[src/rtl/bcd_scan_pkg.sv]
// Shared constants and digit type for the four-decade BCD scan counter.
package bcd_scan_pkg;

  localparam int         NUM_DIGITS = 4;
  localparam logic [3:0] BCD_MAX    = 4'd9;
  localparam logic [3:0] BLANK_CODE = 4'hF;

  typedef logic [3:0] bcd_digit_t;

  // Non-decimal nibbles are forced to zero so a decade can never leave 0..9.
  function automatic bcd_digit_t bcd_sanitize(input bcd_digit_t d);
    return (d > BCD_MAX) ? 4'd0 : d;
  endfunction

endpackage

[src/rtl/bcd_digit.sv]
// One BCD decade: synchronous load, up/down step on carry-in, carry-out on wrap.
module bcd_digit
  import bcd_scan_pkg::*;
(
  input  logic       clk,
  input  logic       rst,
  input  logic       load,
  input  bcd_digit_t load_val,
  input  logic       up_dn,
  input  logic       cin,
  output bcd_digit_t digit,
  output logic       cout
);

  bcd_digit_t digit_q, digit_d;

  always_comb begin
    digit_d = digit_q;
    cout    = 1'b0;
    if (load) begin
      digit_d = bcd_sanitize(load_val);
    end else if (cin) begin
      if (up_dn) begin
        if (digit_q >= BCD_MAX) begin
          digit_d = 4'd0;
          cout    = 1'b1;
        end else begin
          digit_d = digit_q + 4'd1;
        end
      end else begin
        if (digit_q == 4'd0) begin
          digit_d = BCD_MAX;
          cout    = 1'b1;
        end else begin
          digit_d = digit_q - 4'd1;
        end
      end
    end
  end

  always_ff @(posedge clk or posedge rst) begin
    if (rst) digit_q <= 4'd0;
    else     digit_q <= digit_d;
  end

  assign digit = digit_q;

endmodule

[src/rtl/bcd_scan_counter.sv]
// Four-digit BCD up/down counter with prescaled tick and multiplexed digit scan.
// Define BCD_SCAN_BLANK_EN to blank leading zero digits (bcd driven to BLANK_CODE).
module bcd_scan_counter
  import bcd_scan_pkg::*;
#(
  parameter int PRESCALE = 50000,
  parameter int SCAN_DIV = 1000
) (
  input  logic        clk,
  input  logic        rst,
  input  logic        en,
  input  logic        up_dn,
  input  logic        load,
  input  logic [15:0] load_val,
  output logic [15:0] count,
  output logic        carry,
  output logic [3:0]  bcd,
  output logic [3:0]  dig_sel
);

  localparam int PW = (PRESCALE > 1) ? $clog2(PRESCALE) : 1;
  localparam int SW = (SCAN_DIV > 1) ? $clog2(SCAN_DIV) : 1;
  localparam logic [PW-1:0] PRESCALE_LAST = PW'(PRESCALE - 1);
  localparam logic [SW-1:0] SCAN_LAST     = SW'(SCAN_DIV - 1);

  logic [PW-1:0]         presc_q, presc_d;
  logic [SW-1:0]         scan_q, scan_d;
  logic [1:0]            idx_q, idx_d;
  logic                  carry_q, carry_d;
  logic                  tick;
  logic [NUM_DIGITS:0]   chain;

  always_comb begin
    presc_d = presc_q;
    tick    = en && (presc_q == PRESCALE_LAST);
    if (load) begin
      presc_d = '0;
    end else if (en) begin
      presc_d = (presc_q == PRESCALE_LAST) ? '0 : presc_q + PW'(1);
    end
  end

  // Load suppresses the tick so a coincident load never also steps the count.
  assign chain[0] = tick & ~load;

  for (genvar g = 0; g < NUM_DIGITS; g++) begin : g_digit
    bcd_digit u_digit (
      .clk      (clk),
      .rst      (rst),
      .load     (load),
      .load_val (load_val[4*g +: 4]),
      .up_dn    (up_dn),
      .cin      (chain[g]),
      .digit    (count[4*g +: 4]),
      .cout     (chain[g+1])
    );
  end

  assign carry_d = ~load & chain[NUM_DIGITS];

  always_comb begin
    scan_d = scan_q + SW'(1);
    idx_d  = idx_q;
    if (scan_q == SCAN_LAST) begin
      scan_d = '0;
      idx_d  = idx_q + 2'd1;
    end
  end

  always_ff @(posedge clk or posedge rst) begin
    if (rst) begin
      presc_q <= '0;
      scan_q  <= '0;
      idx_q   <= 2'd0;
      carry_q <= 1'b0;
    end else begin
      presc_q <= presc_d;
      scan_q  <= scan_d;
      idx_q   <= idx_d;
      carry_q <= carry_d;
    end
  end

  assign carry   = carry_q;
  assign dig_sel = ~(4'b0001 << idx_q);

  always_comb begin
    bcd = count[{idx_q, 2'b00} +: 4];
`ifdef BCD_SCAN_BLANK_EN
    // Blank when this digit and everything above it is zero; units always shown.
    if ((idx_q != 2'd0) && ((count >> {idx_q, 2'b00}) == 16'h0000)) begin
      bcd = BLANK_CODE;
    end
`endif
  end

endmodule
[config.mk]
export PLATFORM = ihp-sg13g2
export DESIGN_NAME = bcd_scan_counter
export DESIGN_NICKNAME = d
export VERILOG_FILES = /design/src/rtl/bcd_scan_pkg.sv /design/src/rtl/bcd_digit.sv /design/src/rtl/bcd_scan_counter.sv
export SDC_FILE = /design/constraint.sdc
export NUM_CORES = 1
export LEC_CHECK = 0
export BUFFER_PORTS_ARGS = -buffer_cell sg13g2_buf_4
export CAP_MARGIN = 20
export CORE_ASPECT_RATIO = 1.25
export CORE_UTILIZATION = 45
export CTS_BUF_LIST = sg13g2_buf_2
export DETAILED_ROUTE_END_ITERATION = 16
export PLACE_DENSITY = 0.65
export SYNTH_ARGS = -nofsm -noshare
export SYNTH_HDL_FRONTEND = slang
export SYNTH_SLANG_ARGS = --single-unit
[constraint.sdc]
create_clock -name clk -period 3.3 [get_ports clk]
set_input_delay 0.66 -clock clk [delete_from_list [all_inputs] [get_ports clk]]
set_output_delay 0.66 -clock clk [all_outputs]
set_load 0.01 [all_outputs]
==> results.md, run 1 <==
* Worst skew pair latency at approximately 270 ps
* Layout Skew at ~18 ps
* Die Y at about 160 µm
* Detailed placer's ending HPWL at around 8600 µm
* Clk sinks at 45
* Share of cells above drive strength 1 at 14.92%
* Critical path buffers and inverters at 1
* DR vias/cell at ~6.2
* Worst min path class: reg -> reg
* Slowest-stage cell, CP: nor4_2
* Max-cap violations at 0
* Vias post-DR at approximately 2800
* Worst path cell trace: buf_4 -> nand3_1 -> or4_1 -> nor4_2 -> mux2_2 -> o21ai_1
* Boundary pin count at between 40 and 50
* Global route overflow at 0
* Crit-path max FO at 5
* Ant diodes at 0
* Post-CTS resize count at 0
* Max-fanout violation count at 0
* Fin crit period at 1782 ps
* Initial Util at 46.30%
* Post-synth top area share at ~38%
* WL final at between 10000 and 15000 µm
* First-iteration detailed-routing DRC count at 156
* Core area at between 0.01 and 0.015 mm²
* Area grow syn2layout at 10.84%
* Hold bufs inserted after CTS at 0
* Post-route ant nets at 0
* Clock root buffer: buf_2
* DRC viols at 0
* Synth cell types at 38
* Max_slew headroom at between 80% and 90%
* Syn Inst Count at 397
* Total GRT Usage at ~7.0%
* Die Span X at approximately 140 µm
* CTS Buf Count at 9
* Number of global-route vias before repair at ~2900
* Final number of hold-violating endpoints at 0
* Largest net degree at the start of global routing at 9
* Net Count, Synth at 418
* Critical Path Sink Type: flip-flop
* Worst-path clk slew at 70 ps
* Final setup viols at 0
* Synthesized area at between 0.005 and 0.006 mm²
* Metal2 Routed Length at ~6100 µm
* Fmax at around 560 MHz
* Dpl cells at approximately 440
* First-pass GRT wire length at around 18000 µm
* Die footprint at ~0.022 mm²
* Final setup TNS at 0 ps
* Static Leakage at between 400 and 500 nW
* Mean Syn Cell Area at between 10 and 15 µm²
* Synth warn at 1
* CP Launch Type: input pin
* Peak supply drop at ~0.0012 V
* CTS tree: done
* Initial antenna violation count at 0
* Metal4 routed WL at 250 µm
* Post-synthesis sequential area ratio at between 30% and 40%
* Worst endpoint data arrival time at 1920 ps
* Number of port buffers at between 40 and 50
* Clock Path Buffers at 2
* Cell taking the most area after synthesis: dfrbpq_1
* Row cnt at 33
* Tapcell count at 0
* P per Cell Area at approximately 190 mW/mm²
* Yosys reg bits at 45
* Top cells by area, synth: dfrbpq_1, nor2_1, o21ai_1
* Layout Cells excl Fill at ~450
* Slew at the pin closest to its max-slew limit at 374.9 ps
* Slew Limit Fails at 0
* Top Family by Delay on Critical Path: simple AND/OR/NAND/NOR gates
* Htree depth at 3
* 1st-pass router iterations at 4
* Routability cong. at 0.5068
* WS Path Type: in -> reg
* Top FF cell, synth: dfrbpq_1
* RSZ-0062 raised after global routing: no
* Worst path max stage delay at ~330 ps
* Final Cycle Share at a little over half
* Required @ worst endpoint at 3440 ps
* Routed len/inst at 24.23 µm
* Metal3 wire len at 4577 µm
* Post-CTS setup buffer count at 0
* Nets@finish at roughly 470
* Status: finished clean
## registers in the layout (all words and copies together) (netlist names)
| signal | cells |
|---|---|
| idx_q | 2 |
| g_digit.u_digit.digit | 16 |
| carry | 1 |
| presc_q | 16 |
| scan_q | 10 |
## synth_stat cells, types with 10 or more instances
cell type and n:
a21oi_1 13, nand2_1 26, mux2_1 13, inv_1 13, nand3_1 18, xor2_1 15
nand3b_1 10, or2_1 12, buf_1 24, nor2_1 47, dfrbpq_1 45, xnor2_1 13
o21ai_1 34, nor2b_1 15, nand2b_1 13
## layer usage
metal	track usage [%]	up-vias	share of wire [%]
Metal1	-	1505	-
Metal2	18.72	1215	56
Metal3	10.20	47	42
Metal4	0.1914	0	2.3
Metal5	0	-	0
## kinds of logic after synthesis
group	count (synthesis)	share of synthesized area [%]
DFF	45	37.51
xor gates and xnor gates	28	6.916
and+or+nand+nor	186	29.24
muxes	21	7.966
buffers and inverters	53	7.534
AOI/OAI and AO/OA	64	10.83
## power by group
group / total, mW / internal (mW) / switching, mW
logic: 0.251 / 0.127 / 0.125
clock network: 0.177 / 0.0568 / 0.120
registers: 0.788 / 0.761 / 0.0275
total: 1.22 / 0.944 / 0.272
## area by class of cell
class	instances	area, µm²
multi-input combinational	299	3230
inverter	14	81.65
timing repair buffer	79	899.9
fill	758	6180
clock inverter	3	16.33
clock buffer	9	81.65
sequential	45	2205
## worst reg2reg max path, delay by kind of cell, from the launching register on
| kind | cells | stage delay [ps] |
|---|---|---|
| AOI/OAI and AO/OA | 1 | 80 |
| muxes | 1 | 250 |
| DFF | 1 | 240 |
| and+or+nand+nor | 3 | 870 |
## cell usage in the layout (no fill, tap or decap), types with 7 or more instances in the layout
cell,Yosys,final
a21oi_1,13,13
a22oi_1,9,9
buf_1,24,34
buf_2,9,9
buf_4,4,45
dfrbpq_1,45,45
inv_1,13,16
mux2_1,13,13
nand2_1,26,26
nand2b_1,13,13
nand3_1,18,18
nand3b_1,10,10
nand4_1,9,9
nor2_1,47,47
nor2b_1,15,15
nor3_1,8,8
nor4_1,7,7
o21ai_1,34,34
or2_1,12,12
xnor2_1,13,13
xor2_1,15,15
## metrics by stage
stage / utilization, % / worst slack (ps) / power (mW) / instance area [µm²] / hold WS, ps
CTS: 51.32 / 1490 / 1.224 / 6514 / 289.0
global route: 51.32 / 1427 / 1.274 / 6514 / 296.9
finish: 51.32 / 1518 / 1.217 / 6514 / 287.8
detailed placement: 50.54 / 1258 / 1.055 / 6416 / 271.5
global placement: 50.54 / 1263 / 1.051 / 6416 / 267.6
floorplan: - / 1548 / 0.9657 / 5877 / 257.5
## path summary, 6_finish.rpt
kind / startpoint / end / slack (ps) / depth (start not counted)
max: en / g_digit[2].u_digit.digit[3]$_DFFE_PP0P_ / 1520 / 6
min: scan_q[2]$_DFF_PP0_ / scan_q[2]$_DFF_PP0_ / 290 / 1
max reg2reg: presc_q[1]$_DFFE_PP0P_ / g_digit[2].u_digit.digit[3]$_DFFE_PP0P_ / 1730 / 5
min reg2reg: scan_q[2]$_DFF_PP0_ / scan_q[2]$_DFF_PP0_ / 290 / 1
max in group asynchronous: rst / g_digit[1].u_digit.digit[0]$_DFFE_PP0P_ / 2020 / 4
min in group asynchronous: rst / presc_q[3]$_DFFE_PP0P_ / 750 / 2
No activity file was read; power rests on OpenSTA's default activity.
==> run 2: changes to the inputs <==
- PLACE_DENSITY: 0.65 -> 0.68
- clock period: 3.3 -> 1.62 ns (I/O delays scaled with it)
==> run 2 against run 1 <==
Effect of this change:
- sequential power increased by 100%
- total power increased by 100%
- routed wire length increased by 0.66%
- clock power increased by 95%
- non-clock buffer count increased by 12
- critical path depth decreased by 1
- count of clock-buffer cells in the layout unchanged
- largest power group unchanged
- final area increased by 1.6%
- highest routed layer unchanged
- global-route usage increased by 0.11 points
==> results.md, run 2 (synthesis results as in run 1) <==
* Required @ worst endpoint at around 1800 ps
* Combinational power share at 21.1%
* Clock Path Buffers at 2
* Metal3 wire len at between 4000 and 5000 µm
* NetSw at approximately 0.54 mW
* Routed len/inst at between 20 and 25 µm
* Die footprint at between 0.02 and 0.025 mm²
* Reg power frac at 64.9%
* Metal3 usage at between 10% and 20%
* Worst endpoint data arrival time at 1560 ps
* Final setup TNS at 0 ps
* Final setup viols at 0
* Post-CTS setup buffer count at 0
* Vias post-DR at between 2000 and 3000
* Worst-path clk slew at around 70 ps
* Detailed placer's ending HPWL at between 8000 and 9000 µm
* Fmax at approximately 700 MHz
* 1st-pass router iterations at 5
* Clk sinks at between 40 and 50
* Die Span X at 137.2 µm
* Slew Limit Fails at 0
* Static Leakage at 403.2 nW
* Crit-path max FO at 7
* Share of cells above drive strength 1 at approximately 15%
* Worst Setup SP: g_digit[0].u_digit.digit[2]$_DFFE_PP0P_
* Number of global-route vias before repair at 2914
* Post-DP Area at 0.006521 mm²
* Initial Util at a little under half
* Number of port buffers at between 40 and 50
* Metal2 Routed Length at 6096 µm
* HP Start: load
* Grt peak-use layer: Metal2
* Initial antenna violation count at 0
* Clock power frac at 13.9%
* Clock root buffer: buf_2
* Ant diodes at 0
* DRC viols at 0
* Commonest cells after routing, fill and taps aside: nor2_1, dfrbpq_1, buf_4
* Post-route ant nets at 0
* DR vias/cell at 6.167
* CTS tree: done
* Max-fanout violation count at 0
* Boundary pin count at 46
* Htree depth at 3
* WS Path Type: reg -> reg
* Die Y at between 150 and 200 µm
* Area grow syn2layout at 12.63%
* Critical Path Sink Type: flip-flop
* Post-CTS resize count at 0
* Slew at the pin closest to its max-slew limit at 381.0 ps
* RSZ-0062 raised after global routing: no
* CP Launch Type: flip-flop
* Hold path depth at 2
* Total GRT Usage at ~7%
* GRT Metal2 Usage at about a fifth
* Nets@finish at about 480
* CTS Buf Count at 9
* Core area at roughly 0.013 mm²
* Worst min path class: in -> reg
* Switch share at around 22%
* P per Cell Area at 374.0 mW/mm²
* Max-cap violations at 0
* Status: finished clean
* Fillcell total at approximately 770
* Hold bufs inserted after CTS at 0
* Commonest non-fill, non-tap cell in the layout: nor2_1
* Metal4 routed WL at approximately 220 µm
* Tapcell count at 0
* Global route overflow at 0
* Max_slew headroom at a little over four fifths
* Reg2reg path depth at 5
* Reg-to-reg critical path startpoint: g_digit[0].u_digit.digit[2]$_DFFE_PP0P_
* Metal4 Use GR at 0%
* Fin crit period at between 1000 and 1500 ps
* P_int at between 1.5 and 2 mW
* Largest net degree at the start of global routing at 9
* Row cnt at 33
* Finished Cell Area at about 0.0066 mm²
* Peak supply drop at about 0.0056 V
* Worst skew pair latency at around 250 ps
* First-iteration detailed-routing DRC count at 134
* Final number of hold-violating endpoints at 0
* Routability cong. at 0.5071
* WL final at 10950 µm
* Layout Skew at about 8.5 ps
* First-pass GRT wire length at approximately 18000 µm
* Final Cycle Share at between 80% and 90%
==> run 2: changes by cell type in the layout (fill, tap and decap cells not counted) <==
cell / delta
buf_2: +1
buf_8: +1
buf_1: +10
==> run 2: cell type report <==
cell class / count / area [µm²] / area share, %
Clock buffer: 9 / 81.65 / 1.234
Clock inverter: 3 / 16.33 / 0.2467
Inverter: 14 / 81.65 / 1.234
Multi-Input combinational cell: 299 / 3230 / 48.79
Sequential cell: 45 / 2205 / 33.31
Timing Repair Buffer: 91 / 1005 / 15.19
==> run 2: worst paths after layout <==
kind / end / slack (ps)
setup / recovery: g_digit[2].u_digit.digit[0]$_DFFE_PP0P_ / 190
hold / removal: presc_q[3]$_DFFE_PP0P_ / 220
setup reg to reg: g_digit[2].u_digit.digit[0]$_DFFE_PP0P_ / 190
hold reg to reg: scan_q[2]$_DFF_PP0_ / 300
max in group asynchronous: presc_q[12]$_DFFE_PP0P_ / 820
min in group asynchronous: idx_q[0]$_DFFE_PP0P_ / 420
==> run 2: through the flow <==
stage	utilization (%)	total power, mW	cells	hold slack [ps]	setup WS, ps
floorplan	-	1.967	397	257.5	203.9
global placement	51.37	2.146	449	268.9	98.10
detailed placement	51.37	2.158	449	278.8	90.08
CTS	52.14	2.491	461	201.8	181.7
global route	52.14	2.589	461	190.8	112.0
finish	52.14	2.475	461	222.5	189.9
==> run 2: worst max-delay path, cell delays in order, from the launching register on <==
cell	delay (ps)
dfrbpq_1	250
nor3_1	180
mux2_2	250
nor4_2	300
mux2_2	250
a21oi_1	80
==> run 2: layer usage <==
layer | vias to the layer above | share of wire [%]
Metal2 | 1272 | 56
Metal1 | 1526 | -
Metal4 | 0 | 2.0
Metal3 | 45 | 42
Metal5 | - | 0
==> run 2: power groups by stage <==
stage               Combinational [mW]  Clock, mW  Sequential [mW]
finish                           0.523      0.345             1.61
global route                     0.578      0.399             1.61
CTS                              0.525      0.360             1.61
detailed placement               0.524          0             1.63
global placement                 0.513          0             1.63
floorplan                        0.356          0             1.61
==> run 3: changes to the inputs <==
- PLACE_DENSITY: 0.68 -> 0.65
- clock period: 1.62 -> 1.4 ns (I/O delays scaled with it)
==> run 3 against run 2 <==
Effect of this change:
- clock skew decreased by 1.4 ps
- maximum frequency increased by 7.2%
- clock power increased by 17%
- largest power group unchanged
- critical endpoint is now g_digit[2].u_digit.digit[1]$_DFFE_PP0P_
- sequential power increased by 16%
- sequential share of layout area decreased by 0.41 points
==> results.md, run 3 (synthesis results as in run 1) <==
* DRC viols at 0
* Commonest cells after routing, fill and taps aside: nor2_1, buf_4, buf_1
* Finished Core Util at a little over half
* Fmax at roughly 750 MHz
* Slew Limit Fails at 0
* Boundary pin count at 46
* Max-fanout violation count at 0
* P per Cell Area at 429.2 mW/mm²
* Slowest-stage cell, CP: mux2_2
* CTS Buf Count at 9
* Dpl cells at about 460
* Fin crit period at roughly 1300 ps
* Grt peak-use layer: Metal2
* Peak supply drop at between 0.003 and 0.004 V
* Largest net degree at the start of global routing at 9
* Detailed placer's ending HPWL at a little over 9000 µm
* Layout Cells excl Fill at 471
* Worst min path class: in -> reg
* 1st-pass router iterations at 4
* First-pass GRT wire length at approximately 19000 µm
* Nets@finish at 491
* DR vias/cell at around 6.2
* Worst path cell trace: nor3_1 -> mux2_2 -> nor4_2 -> buf_2 -> mux2_1 -> mux2_1
* WS Path Type: reg -> reg
* Metal3 usage at 10.45%
* Routability cong. at about 0.5
* Pre-CTS WS at -23.58 ps
* CP Launch Type: flip-flop
* Critical Path Sink Type: flip-flop
* Ant diodes at 0
* RSZ-0062 raised after global routing: no
* Share of cells above drive strength 1 at between 10% and 20%
* Final setup TNS at 0 ps
* Worst path max stage delay at roughly 250 ps
* Max-cap violations at 0
* Vias post-DR at 2936
* First-iteration detailed-routing DRC count at a little under 200
* Crit path top cell by count: mux2_1
* Area grow syn2layout at 14.42%
* Final Cycle Share at between 90% and 100%
* Worst Hold Margin at around 190 ps
* Max_slew headroom at 90.69%
* Global route overflow at 0
* Row cnt at 33
* Clock Path Buffers at 2
* Clk sinks at 45
* Worst setup margin at roughly 66 ps
* Number of port buffers at 45
* Die Span X at 137.2 µm
* Final number of hold-violating endpoints at 0
* Post-route ant nets at 0
* Status: finished clean
* Die Y at around 160 µm
* WL final at approximately 11000 µm
* CTS tree: done
* Worst skew pair latency at 260 ps
* Worst-path clk slew at about 70 ps
* Static Leakage at approximately 400 nW
* Clock root buffer: buf_2
* Initial antenna violation count at 0
* Layout Skew at 7.093 ps
* Die footprint at around 0.022 mm²
* Core area at roughly 0.013 mm²
* Crit-path max FO at 4
* Metal4 Use GR at less than 1%
* Routed len/inst at 23.98 µm
* Initial Util at 46.30%
* Htree depth at 3
* Fillcell total at around 750
* Final setup viols at 0
* GRT Metal2 Usage at 19.72%
* Required @ worst endpoint at about 1600 ps
* Number of global-route vias before repair at ~3000
* Total GRT Usage at 7.221%
* Worst endpoint data arrival time at around 1500 ps
* Slew at the pin closest to its max-slew limit at about 230 ps
* Tapcell count at 0
-- run 3: layout make-up --
| class | instances | area [µm²] | area share (%) |
|---|---|---|---|
| multi-input combinational | 299 | 3230 | 48.03 |
| sequential | 45 | 2212 | 32.89 |
| timing repair buffer | 101 | 1103 | 16.41 |
| clock buffer | 9 | 81.65 | 1.214 |
| inverter | 14 | 81.65 | 1.214 |
| clock inverter | 3 | 16.33 | 0.2428 |
-- run 3: where the power goes --
group | internal, mW | switching [mW]
Combinational | 0.313 | 0.310
Sequential | 1.80 | 0.0620
Clock | 0.134 | 0.269
-- run 3: worst paths after layout --
| path | from | to | slack, ps | cells after the start |
|---|---|---|---|---|
| hold / removal | load_val[11] | g_digit[2].u_digit.digit[3]$_DFFE_PP0P_ | 190 | 3 |
| max in group asynchronous | rst | g_digit[0].u_digit.digit[2]$_DFFE_PP0P_ | 650 | 4 |
| setup reg to reg | g_digit[0].u_digit.digit[0]$_DFFE_PP0P_ | g_digit[2].u_digit.digit[1]$_DFFE_PP0P_ | 70 | 6 |
| setup / recovery | g_digit[0].u_digit.digit[0]$_DFFE_PP0P_ | g_digit[2].u_digit.digit[1]$_DFFE_PP0P_ | 70 | 6 |
| min in group asynchronous | rst | idx_q[0]$_DFFE_PP0P_ | 390 | 2 |
| hold reg to reg | scan_q[1]$_DFF_PP0_ | scan_q[1]$_DFF_PP0_ | 290 | 1 |
-- run 3: through the flow --
step                      power, mW  area, µm²
final                         2.886       6724
after global routing          3.029       6724
after CTS                     2.902       6708
after detailed placement      2.512       6610
after global placement        2.499       6610
after floorplan               2.276       5877
-- run 3: critical path, delay by kind of cell (launching register included) --
kind	cells	cell delay, ps
flops	1	190
simple gates	2	360
mux	3	530
buf+inv	1	150
-- run 3: routing by layer --
metal	share of wire (%)	wire length, µm
Metal2	56	6323
Metal4	2.3	265
Metal5	0	0
Metal3	42	4707
-- run 3: what timing repair did --
| action | in CTS | in global routing |
|---|---|---|
| resized for setup | 0 | 5 |
| endpoints found under the setup margin | 0 | 8 |
| setup buffers | 0 | 1 |
| hold buffers | 0 | 0 |
